### src/rtl/inv_mix_columns_seq.sv
// -----------------------------------------------------------------------------
// inv_mix_columns_seq
//
// Sequential InvMixColumns stage of the AES-128 decryption datapath. A 128-bit
// state is captured into an internal buffer, then COLS_PER_CYCLE columns are
// replaced in place each clock by their product with the inverse MixColumns
// matrix [0e 0b 0d 09] over GF(2^8) (reduction polynomial 0x11b). When all four
// columns are done the buffer is presented on state_o until downstream takes it.
//
// Ports
//   clk        rising-edge clock
//   rst        asynchronous reset, active-high
//   in_valid   state_i carries a state to transform
//   in_ready   block can accept a state (high exactly while idle)
//   state_i    input state; column c = bits [127-32c -: 32], row 0 is the MSB byte
//   out_valid  state_o holds a finished result
//   out_ready  downstream accepts state_o
//   state_o    result state, same layout as state_i (don't-care while !out_valid)
//
// Parameter
//   COLS_PER_CYCLE  columns transformed per clock: 1, 2 or 4.
//                   Latency accept->out_valid is 4/COLS_PER_CYCLE cycles.
// -----------------------------------------------------------------------------
module inv_mix_columns_seq #(
    parameter int COLS_PER_CYCLE = 1
) (
    input  logic         clk,
    input  logic         rst,
    input  logic         in_valid,
    output logic         in_ready,
    input  logic [127:0] state_i,
    output logic         out_valid,
    input  logic         out_ready,
    output logic [127:0] state_o
);

    generate
        if (COLS_PER_CYCLE != 1 && COLS_PER_CYCLE != 2 && COLS_PER_CYCLE != 4) begin : g_bad_cols
            $error("inv_mix_columns_seq: COLS_PER_CYCLE must be 1, 2 or 4");
        end
    endgenerate

    typedef enum logic [1:0] {
        IDLE,
        CALC,
        DONE
    } fsm_t;

    // Column counter step; for COLS_PER_CYCLE=4 this is 0 and col stays at 0.
    localparam logic [1:0] COL_STEP = 2'(COLS_PER_CYCLE);

    fsm_t         fsm;
    logic [1:0]   col;
    logic [127:0] buffer;
    logic [127:0] buffer_mixed;
    logic         last_group;

    // Multiply by x in GF(2^8), reducing by 0x11b.
    function automatic logic [7:0] xtime(input logic [7:0] x);
        return {x[6:0], 1'b0} ^ (x[7] ? 8'h1b : 8'h00);
    endfunction

    // One column times [0e 0b 0d 09], each row rotated right by one byte.
    function automatic logic [31:0] inv_mix_col(input logic [31:0] c);
        logic [7:0] a  [4];
        logic [7:0] m9 [4];
        logic [7:0] mb [4];
        logic [7:0] md [4];
        logic [7:0] me [4];
        logic [7:0] x2, x4, x8;
        for (int r = 0; r < 4; r++) begin
            a[r]  = c[31-8*r -: 8];
            x2    = xtime(a[r]);
            x4    = xtime(x2);
            x8    = xtime(x4);
            m9[r] = x8 ^ a[r];
            mb[r] = x8 ^ x2 ^ a[r];
            md[r] = x8 ^ x4 ^ a[r];
            me[r] = x8 ^ x4 ^ x2;
        end
        return {me[0] ^ mb[1] ^ md[2] ^ m9[3],
                m9[0] ^ me[1] ^ mb[2] ^ md[3],
                md[0] ^ m9[1] ^ me[2] ^ mb[3],
                mb[0] ^ md[1] ^ m9[2] ^ me[3]};
    endfunction

    // Buffer with the current column group already mixed; written back in CALC.
    always_comb begin
        // NOTE: every always_comb output gets a full default first so no path
        // leaves it unassigned (which would infer a latch).
        buffer_mixed = buffer;
        for (int c = 0; c < 4; c++) begin
            if (c >= int'(col) && c < int'(col) + COLS_PER_CYCLE) begin
                buffer_mixed[127-32*c -: 32] = inv_mix_col(buffer[127-32*c -: 32]);
            end
        end
    end

    assign last_group = (int'(col) + COLS_PER_CYCLE == 4);

    // NOTE: sequential state is updated with non-blocking assignments only, so
    // every register samples pre-edge values regardless of statement order.
    always_ff @(posedge clk or posedge rst) begin
        if (rst) begin
            fsm       <= IDLE;
            col       <= '0;
            // NOTE: the data buffer is reset too, because it drives state_o
            // directly and state_o must read zero while in reset.
            buffer    <= '0;
            out_valid <= 1'b0;
        end else begin
            case (fsm)
                IDLE: begin
                    if (in_valid) begin
                        buffer <= state_i;
                        col    <= '0;
                        fsm    <= CALC;
                    end
                end
                CALC: begin
                    buffer <= buffer_mixed;
                    col    <= col + COL_STEP;
                    if (last_group) begin
                        fsm       <= DONE;
                        out_valid <= 1'b1;
                    end
                end
                DONE: begin
                    if (out_ready) begin
                        fsm       <= IDLE;
                        out_valid <= 1'b0;
                    end
                end
                default: begin
                    fsm       <= IDLE;
                    out_valid <= 1'b0;
                end
            endcase
        end
    end

    assign in_ready = (fsm == IDLE);
    assign state_o  = buffer;

endmodule

### config.mk
export PLATFORM = asap7
export DESIGN_NAME = inv_mix_columns_seq
export DESIGN_NICKNAME = d
export VERILOG_FILES = /design/src/rtl/inv_mix_columns_seq.sv
export SDC_FILE = /design/constraint.sdc
export NUM_CORES = 1
export LEC_CHECK = 0
export ABC_AREA = 1
export BUFFER_PORTS_ARGS = -buffer_cell BUFx2_ASAP7_75t_R
export CORE_UTILIZATION = 45
export CORNER = BC
export CTS_CLUSTER_DIAMETER = 50
export DETAILED_ROUTE_END_ITERATION = 10
export PLACE_DENSITY = 0.66
export REMOVE_ABC_BUFFERS = 1
export SYNTH_ARGS = -nofsm -noshare
export SYNTH_HDL_FRONTEND = slang
export SYNTH_SLANG_ARGS = --single-unit
### constraint.sdc
# times in ps, capacitances in fF
create_clock -name clk -period 390 [get_ports clk]
set_input_delay 78 -clock clk [delete_from_list [all_inputs] [get_ports clk]]
set_output_delay 78 -clock clk [all_outputs]
set_load 5 [all_outputs]
Word-level counts from Yosys, hierarchy flattened
Cells that the tools add are included.
- register bits after elaboration: 133
- input bits: 132
- logic and storage cells: 294
- $add $sub $neg: 2
- $lt $le $gt $ge: 7
- eq/ne operators: 10
- muxes and demuxes: 63
- bitwise gates (word level): 193
- reduce and logical (&&, ||, !) cells: 12
- operator list (cell ; number):
    $xor A8 B8 Y8 ; 144
    $xor A8 B5 Y8 ; 48
    $pmux W128 S2 ; 1
    $mux W5 ; 48
    $mux W128 ; 1
    $mux W32 ; 4
    $lt A3 B32 Y1 const A ; 2
    $lt A1 B32 Y1 const A ; 1
    $lt A2 B32 Y1 const A ; 1
    $reduce_and A3 Y1 ; 6
    $ne A2 B2 Y1 const B ; 7
    $mux W2 ; 4
    $pmux W2 S3 ; 1
    $ge A1 B2 Y1 const A ; 2
    $pmux W2 S2 ; 1
    $add A2 B1 Y3 const B ; 1
    $eq A3 B3 Y1 const B ; 1
    $logic_and A1 B1 Y1 ; 3
    $pmux W1 S3 ; 1
    $add A2 B1 Y2 const B ; 1
    $eq A2 B1 Y1 const B ; 1
    $eq A2 B2 Y1 const B ; 1
    $ge A2 B2 Y1 const A ; 1
    $logic_not A2 Y1 ; 1
    other kinds (4) ; 5

Depth between registers and ports, before layout
Gate-level depths: netlist (run 1).
- depth in word-level cells: 13
- gate-level depth with buffers: 11
- depth with buffers taken out: 10

Least setup slack after synthesis (run 1)
OpenSTA, ideal clock, no wires.
- kind: reg-to-reg
- from: reg buffer[62], in the netlist state_o[62]
- to: reg buffer[44], in the netlist state_o[44]
- setup time: 15.3 ps
- arrival: 221.2 ps
- data required time: 374.7 ps
- slack: 153.6 ps
- stages on the path, launching flop included: 9
- path buffers: 1
- clock period less this slack: 236.4 ps
- cells stage by stage: DFFASRHQNx1 -> BUFx6f -> XOR2x2 -> XOR2x2 -> XOR2x1 -> XOR2x1 -> XOR2x1 -> AO21x2 -> OAI21x1
- longest elaborated chain between the ends: 11
- ends and longest elaborated chain (element ; line ; RTL):
    from (decl) ; 54 ; logic [127:0] buffer;
    from (signal assigned) ; 115 ; buffer <= state_i;
    from (signal assigned) ; 121 ; buffer <= buffer_mixed;
    $xor A8 B5 Y8 (*) ; 60 ; return {x[6:0], 1'b0} ^ (x[7] ? 8'h1b : 8'h00);
    $mux W5 (*) ; 60 ;
    $xor A8 B5 Y8 (*) ; 60 ;
    $xor A8 B5 Y8 ; 60 ;
    $xor A8 B8 Y8 (*) (2 in series) ; 78 ; md[r] = x8 ^ x4 ^ a[r];
    $xor A8 B8 Y8 (*) (3 in series) ; 83 ; md[0] ^ m9[1] ^ me[2] ^ mb[3],
    $mux W32 (*) ; 93 ; if (c >= int'(col) && c < int'(col) + COLS_PER_CYCLE) begin
    $pmux W128 S2 (*) ; 112 ; case (fsm)
Mark *: on every way between the ends. The rest lies on a longest branch, timed or not. The select of a mux whose other input is x is not followed.
A chain may end at the register's enable or synchronous reset.

Worst setup path after layout (run 1)
- from: reg fsm[1]
- to: reg buffer[55], in the netlist state_o[55]
- longest elaborated chain between the ends: 3
- ends and longest elaborated chain (element ; line ; RTL):
    from (decl) ; 52 ; fsm_t fsm;
    from (signal assigned) ; 105 ; fsm <= IDLE;
    from (signal assigned) ; 117 ; fsm <= CALC;
    from (signal assigned) ; 124 ; fsm <= DONE;
    $eq A2 B1 Y1 or $logic_not A2 Y1 (tied branches) ; 112 ;
    $ne A2 B2 Y1 (no source line) or $reduce_bool A2 Y1 (tied branches) ; - ;
    $reduce_and A3 Y1 (no source line) ; - ;
Parallel ways exist; a longest one is shown, timed or not.

==> results of run 1 <==
## final cells by class
type / count / area (um2)
Sequential cell: 133 / 50.42
Multi-Input combinational cell: 1740 / 239.4
Fill cell: 3327 / 337.8
Tie cell: 133 / 5.817
Clock buffer: 26 / 6.590
Tap cell: 241 / 7.028
Clock inverter: 6 / 0.4811
Inverter: 231 / 10.24
Timing Repair Buffer: 278 / 21.10
## cells in the final DEF, fill, tap and decap left out
master and n:
NOR2x1 132, AND3x1 1, NOR3x1 13, AND2x2 5, BUFx6f 6, NAND3x1 12, OAI21x1 216, INVx3 6
OAI22x1 29, BUFx16f 17, INVx5 1, INVx1 224, NOR2x2 2, OA21x2 65, AO22x1 52, NAND2x1 112
BUFx8 4, INVx4 1, INVx2 5, AO21x1 45, DFFASRHQNx1 133, AOI21x1 74, BUFx2 265, BUFx12 2
XOR2x1 22, XNOR2x2 102, BUFx3 10, XOR2x2 857, TIEHIx1 133, AO21x2 1
## worst max-delay path by stage
stage / to / from / slack, ps
6_report: state_o[55] / fsm[1] / 94
5_1_grt: state_o[55] / fsm[1] / 99
4_1_cts: state_o[110] / state_o[110] / 106
3_5_place_dp: state_o[45] / in_valid / 98
3_3_place_gp: state_o[61] / in_valid / 104
2_1_floorplan: state_o[0] / fsm[1] / -1012
## sequential cells by signal, indices dropped and copies added, names as in the netlist
name,cells
state_o,128
col,2
fsm,2
out_valid,1
## worst register-to-register path, stage by stage, from the launching register on
cell and delay [ps]:
DFFASRHQNx1 48, INVx1 18, NOR2x2 17, BUFx6f 22
BUFx16f 58, NAND2x1 98, AO22x1 19
## metal layers
metal  GRT usage (%)  part of all wire [%]  up-vias  routed length, um
M1                 -                     -     7372                  -
M2             26.12                    40    11510               2974
M3             23.63                    50      975               3765
M4             2.704                   7.4      161                549
M5             2.094                   2.2        0                167
M6                 0                     0        0                  0
M7                 0                     0        -                  0
## cell families after synthesis
logic type,after synthesis,synth area share (%)
AND/OR/NAND/NOR,277,8.406
XOR/XNOR,981,50.87
AO/OA/AOI/OAI,482,17.92
flip-flops,133,16.27
other,1,0.01411
buffers and inverters,342,6.525
## metrics by stage
stage	cell area, um2	instances	hold slack (ps)	worst slack [ps]
floorplan	305.7	2237	39.99	-1012
global placement	333.6	2755	41.85	104.1
detailed placement	333.6	2755	41.68	97.57
CTS	340.7	2787	21.38	106.4
global route	341.0	2788	22.74	98.70
finish	341.0	2788	26.11	94.18
==> results.yml, run 1 <==
critical_path:
  regToRegSetupSlack_ps: 94
  crit_arrival_ps: 343
  cpPeakStageDelay_ps: 48
  critPathBufInv: 3
  critPathTopFamily: "buffers and inverters"
  critPathMaxFanout: 61
  required_ps: 437
  startpoint_type: "register"
  crit_cells: 6
  reg2reg_from: "fsm[1]"
  rr_worst_depth: 6
  worstSetupEndpointType: "register"
  worst-setup-path-type: "register to register"
  timing.rr.end: "state_o[55]"
  slowest_stage: "DFFASRHQNx1"
  cp_cell_sequence: "INVx1, NOR2x2, BUFx6f, BUFx16f, NAND2x1, AO22x1"
yosys:
  yosysSeqAreaShare_pct: 16.27
  ys_ff_latch: 133
  synth_ff_type: "DFFASRHQNx1"
  synth_commonest_cells: "857 x XOR2x2, 227 x INVx1, 216 x OAI21x1"
  synth_most_common_cell: "XOR2x2"
  synth_top_cell_by_area: "XOR2x2"
  netlist_area_um2: 309.9
  netlist.area_leader.share_pct: 44.35
  synthCells: 2216
  synth_area_leaders: "XOR2x2 44%, DFFASRHQNx1 16%, OAI21x1 8.1%"
  yosys_warnings: 1
  synth.distinct_cells: 26
  async_flop_share_pct: 100.0
  avgSynthCellArea_um2: 0.1399
worst_hold_path:
  worstHoldPathCells: 3
  holdPathEnd: "state_o[6]"
  hp-class: "input port to register"
  hp-start: "state_i[6]"
sta:
  finalCriticalPeriod_ps: 295.8
  hold_viol: 0
  final_max_slew_viol_count: 0
  grt_setup_unrepaired: "false"
  fin_crit_sh_pct: 75.85
  skew_ps: 7.029
  setup-violations-final: 0
  max_slew.worst_pin.slew_ps: 199.7
  relSlewSlack_pct: 37.59
  fmax_mhz: 3380
  setup_tns_ps: 0
clock_tree:
  htree_levels: 4
  clk_latency_ps: 65
  cts_tree: "done"
  clk_pin_slew_worst_paths_ps: 15
  clockBufferDepth: 2
  clock_sinks: 133
  cts_buffers: 17
  post_cts_resized: 0
  cts-root-buf: "BUFx8"
  cts_hold_buf: 0
  cts_setup_buffers: 0
route:
  viasPerCell: 7.179
  wl_um: 7456
  wl_per_cell_um: 2.674
  drt_first_iter_violations: 236
  drc: 0
  drtPass1Iterations: 5
  vias: 20020
  ant_nets: 0
layout:
  finish.utilization_pct: 50.24
  antenna_cells: 0
  final_nets: 2666
  areaGrowthSynthToFinish_pct: 10.03
  layout-drive-gt1-share_pct: 52.96
global_routing:
  grt_pass1_wl_um: 11130
  grt_usage_pct: 11.27
  grt_pass1_vias: 18960
  grt_max_degree: 94
  grt_overflow_total: 0
placement:
  hpwl_um: 5992
  io_buffers: 261
  gp_congestion: 0.6029
die:
  ioPinCount: 262
  rows: 96
  start_util_pct: 45.66
  fp.dieW_um: 28.24
  core_area_um2: 678.8
  die_h_um: 28.24
  dieArea_um2: 797.7
job:
  maxCapViolations: 0
outcome:
  outcome: "finished, final reports clean"
Power of run 1 is not shown: default switching activity piles up to over one toggle a cycle in this logic, so the estimate is an artifact.
==> run 2, diff against run 1 <==
- clock period: 390 -> 306 ps (I/O delays scaled with it)
==> run 2 against run 1 <==
Against the previous run:
- worst hold slack got worse by 18 ps
- sequential share of layout area decreased by 0.12 points
- first-iteration DRC count increased by 9.3%
- count of clock-buffer cells in the layout decreased by 3
- utilization increased by 0.40 points
- critical path depth increased by 2
- setup slack got worse by 60 ps
- critical path type unchanged
- largest cell class unchanged
==> results.yml, run 2 (synthesis gave the netlist of run 1 again) <==
outcome:
  outcome: "finished, final reports clean"
critical_path:
  critPathTopFamily: "XOR/XNOR gates"
  crit_arrival_ps: 318
  cp-startpoint: "state_o[93]"
  startpoint_type: "register"
  crit_end: "state_o[91]"
  worst-setup-path-type: "register to register"
  critPathMaxFanout: 7
  reg2reg_from: "state_o[93]"
  cp_cell_sequence: "XOR2x2, XOR2x2, XOR2x2, XOR2x2, NOR2x1, OAI21x1, AOI21x1, OAI21x1"
  timing.rr.end: "state_o[91]"
  critPathBufInv: 0
  rr_worst_depth: 8
  crit_cells: 8
  regToRegSetupSlack_ps: 34
  required_ps: 352
  slowest_stage: "DFFASRHQNx1"
  crit_top_cell: "XOR2x2"
  worstSetupEndpointType: "register"
  cpPeakStageDelay_ps: 67
route:
  drtPass1Iterations: 4
  wl_per_cell_um: 2.760
  m2Wirelength_um: 3034
  wl_m4_um: 646
  wl_um: 7781
  ant_nets: 0
  wl_m3_um: 3912
  drt_first_iter_violations: 258
  viasPerCell: 7.333
  vias: 20670
  drc: 0
layout:
  layout_common_cells: "857 x XOR2x2, 263 x BUFx2, 224 x INVx1"
  areaGrowthSynthToFinish_pct: 10.91
  largest_register_ffs: 128
  layout_commonest_cell: "XOR2x2"
  multi_input_area_um2: 239.4
  layout-drive-gt1-share_pct: 53.53
  num-fill-cells: 3393
  antenna_cells: 0
  final_cells: 2819
  seq_area_um2: 50.42
  final_nets: 2697
clock_tree:
  clk_latency_ps: 69
  cts-root-buf: "BUFx8"
  clock_sinks: 133
  clockBufferDepth: 2
  cts_tree: "done"
  clk_pin_slew_worst_paths_ps: 14
  post_cts_resized: 0
  cts_buffers: 17
  htree_levels: 4
placement:
  gp_congestion: 0.6202
  hpwl_um: 6276
  post-place-cells: 2786
  io_buffers: 261
global_routing:
  grt_usage_pct: 11.68
  grt_pass1_vias: 19120
  grt_max_degree: 66
  grt_pass1_wl_um: 11420
  grt_overflow_total: 0
sta:
  relSlewSlack_pct: 59.09
  skew_ps: 9.964
  fin_crit_sh_pct: 88.82
  hold_viol: 0
  finalCriticalPeriod_ps: 271.8
  max_slew.worst_pin.slew_ps: 130.9
  setup-violations-final: 0
  fmax_mhz: 3679
  grt_setup_unrepaired: "false"
  final_max_slew_viol_count: 0
die:
  ioPinCount: 262
  core_area_um2: 678.8
  start_util_pct: 45.66
  dieArea_um2: 797.7
  die_h_um: 28.24
  rows: 96
  fp.dieW_um: 28.24
worst_hold_path:
  hp-class: "input port to register"
job:
  maxCapViolations: 0
run 2: cell types whose count changed in the layout (fill, tap and decap cells not counted), sizes merged:
cell,before,now
INV,237,240
BUF,304,332
run 2: tightest hold or removal path, cell delays in order:
cell and delay [ps]:
BUFx2 11, OAI21x1 8, OAI22x1 8
run 2: area by class of cell:
cell class              count  area share [%]
clock inverters             9          0.2248
repair buffers            309           6.888
tie cells                 133           1.692
multi-input cells        1740           69.64
well taps                 241           2.044
clock buffers              23           1.870
inverters                 231           2.977
flip-flops and latches    133           14.67
run 2: repair_timing:
| item | in CTS | in global routing |
|---|---|---|
| endpoints found under the hold margin | 1 | 0 |
| setup buffers | 0 | 0 |
| setup endpoints to repair | 0 | 0 |
| hold buffers | 1 | 0 |
run 2: per-layer routing:
| metal | global-route usage (%) | vias to the layer above |
|---|---|---|
| M7 | 0 | - |
| M2 | 27.12 | 11850 |
| M6 | 0 | 0 |
| M4 | 2.613 | 188 |
| M5 | 2.274 | 2 |
| M1 | - | 7432 |
| M3 | 24.53 | 1203 |
run 2: metrics by stage:
stage | instance area [um2] | hold WS [ps] | utilization, % | TNS (ps) | setup WS (ps)
floorplan | 305.7 | 39.99 | - | -98122 | -1096
global placement | 336.5 | 41.11 | 49.57 | 0 | 42.97
detailed placement | 336.5 | 41.92 | 49.57 | 0 | 39.10
CTS | 343.8 | 0.09864 | 50.64 | 0 | 33.94
global route | 343.8 | 3.939 | 50.64 | 0 | 27.88
finish | 343.8 | 8.060 | 50.64 | 0 | 34.22
run 2: how the worst min path moves through the flow:
stage           startpoint           to  depth (start not counted)
2_1_floorplan       col[0]       col[0]                          1
3_3_place_gp        col[0]       col[0]                          1
3_5_place_dp        col[0]       col[0]                          1
4_1_cts        state_i[25]  state_o[25]                          3
5_1_grt         state_i[8]   state_o[8]                          3
6_report       state_i[25]  state_o[25]                          3
Power of run 2 is left out for the same reason.
==> run 3, diff against run 2 <==
- CTS_BUF_LIST: not set -> BUFx8_ASAP7_75t_R
- RECOVER_POWER: not set -> 100
==> run 3 against run 2 <==
Against the previous run:
- the flow now finishes with violations (max-capacitance violations)
- first-iteration DRC count up 2.7%
- die area unchanged
- design area down 1.1%
- register-to-register slack worse by 3 ps
- critical path depth unchanged
- sequential share of layout area up 0.16 points
- critical path type unchanged
==> results.yml, run 3 (synthesis gave the netlist of run 1 again) <==
outcome:
  outcome: "complete, but fails checks"
  violations: "max-capacitance violations"
route:
  viasPerCell: 7.275
  wl_m3_um: 3895
  m2Wirelength_um: 3010
  ant_nets: 0
  drt_first_iter_violations: 265
  wl_per_cell_um: 2.750
  drc: 0
  drtPass1Iterations: 4
  wl_m4_um: 665
  wl_um: 7750
  vias: 20500
layout:
  seq_area_um2: 50.42
  multi_input_area_um2: 239.4
  finish.utilization_pct: 50.08
  num-fill-cells: 3430
  antenna_cells: 0
  layout_commonest_cell: "XOR2x2"
  postLayoutCellArea_um2: 340.0
  layout-drive-gt1-share_pct: 53.28
  largest_register_ffs: 128
  final_nets: 2696
  layout_common_cells: "857 x XOR2x2, 291 x BUFx2, 230 x INVx1"
  areaGrowthSynthToFinish_pct: 9.686
critical_path:
  worstSetupEndpointType: "register"
  worst-setup-path-type: "register to register"
  cp_cell_sequence: "XOR2x2, XOR2x2, XOR2x2, XOR2x2, NOR2x1, OAI21x1, AOI21x1, OAI21x1"
  crit_top_cell: "XOR2x2"
  critPathBufInv: 0
  startpoint_type: "register"
  critPathMaxFanout: 7
  slowest_stage: "DFFASRHQNx1"
  regToRegSetupSlack_ps: 32
  crit_arrival_ps: 313
  required_ps: 345
  cpPeakStageDelay_ps: 69
  critPathTopFamily: "XOR/XNOR gates"
placement:
  post_dp_cell_area_um2: 336.5
  io_buffers: 261
  gp_congestion: 0.6202
  hpwl_um: 6276
sta:
  relSlewSlack_pct: 8.951
  max_slew.worst_pin.slew_ps: 291.4
  final_max_slew_viol_count: 0
  setup-violations-final: 0
  grt_setup_unrepaired: "false"
  fmax_mhz: 3646
  skew_ps: 6.322
  hold_viol: 0
  fin_crit_sh_pct: 89.64
  finalCriticalPeriod_ps: 274.3
clock_tree:
  cts_tree: "done"
  clk_latency_ps: 57
  post_cts_resized: 0
  cts-root-buf: "BUFx8"
  htree_levels: 4
  clockBufferDepth: 2
  clk_pin_slew_worst_paths_ps: 17
  cts_hold_buf: 0
  cts_setup_buffers: 0
  cts_buffers: 17
  clock_sinks: 133
die:
  die_h_um: 28.24
  start_util_pct: 45.66
  rows: 96
  ioPinCount: 262
  core_area_um2: 678.8
  fp.dieW_um: 28.24
  dieArea_um2: 797.7
global_routing:
  grt_overflow_total: 0
  grt_usage_pct: 11.65
  grt_pass1_wl_um: 11390
  grt_pass1_vias: 19110
  grt_max_degree: 66
job:
  maxCapViolations: 1
worst_hold_path:
  hp-class: "input port to register"
## run 3: area by class of cell
class                   count  area share (%)
clock inverters            13          0.2916
repair buffers            308           6.729
inverters                 231           2.981
multi-input cells        1740           70.41
well taps                 241           2.067
tie cells                 133           1.711
clock buffers              19          0.9778
flip-flops and latches    133           14.83
## run 3: per-stage QoR
step / std cells / setup TNS [ps] / worst slack, ps / hold slack, ps
floorplan: 2237 / -98122 / -1096 / 39.99
global placement: 2786 / 0 / 42.97 / 41.11
detailed placement: 2786 / 0 / 39.10 / 41.92
CTS: 2818 / 0 / 35.84 / 11.22
global route: 2818 / 0 / 19.41 / 10.80
finish: 2818 / 0 / 31.71 / 17.65
## run 3: worst reg2reg max path, stage by stage, from the launching register on
cell and delay, ps:
DFFASRHQNx1 69, XOR2x2 48, XOR2x2 33, XOR2x2 30
XOR2x2 33, NOR2x1 11, OAI21x1 11, AOI21x1 10
OAI21x1 13
## run 3: routing by layer
metal / vias to the layer above / part of all wire (%) / track usage, %
M1: 7432 / - / -
M5: 2 / 2.3 / 2.214
M7: - / 0 / 0
M3: 1178 / 50 / 24.39
M4: 168 / 8.6 / 2.661
M6: 0 / 0 / 0
M2: 11720 / 39 / 27.11
## run 3: worst paths after layout
check	from	end	depth (start not counted)
hold / removal	state_i[5]	state_o[5]	3
min in group asynchronous	rst	state_o[101]	2
hold reg to reg	col[0]	col[0]	1
setup / recovery	state_o[93]	state_o[91]	8
setup reg to reg	state_o[93]	state_o[91]	8
max in group asynchronous	rst	state_o[7]	3
Power of run 3 is left out for the same reason.
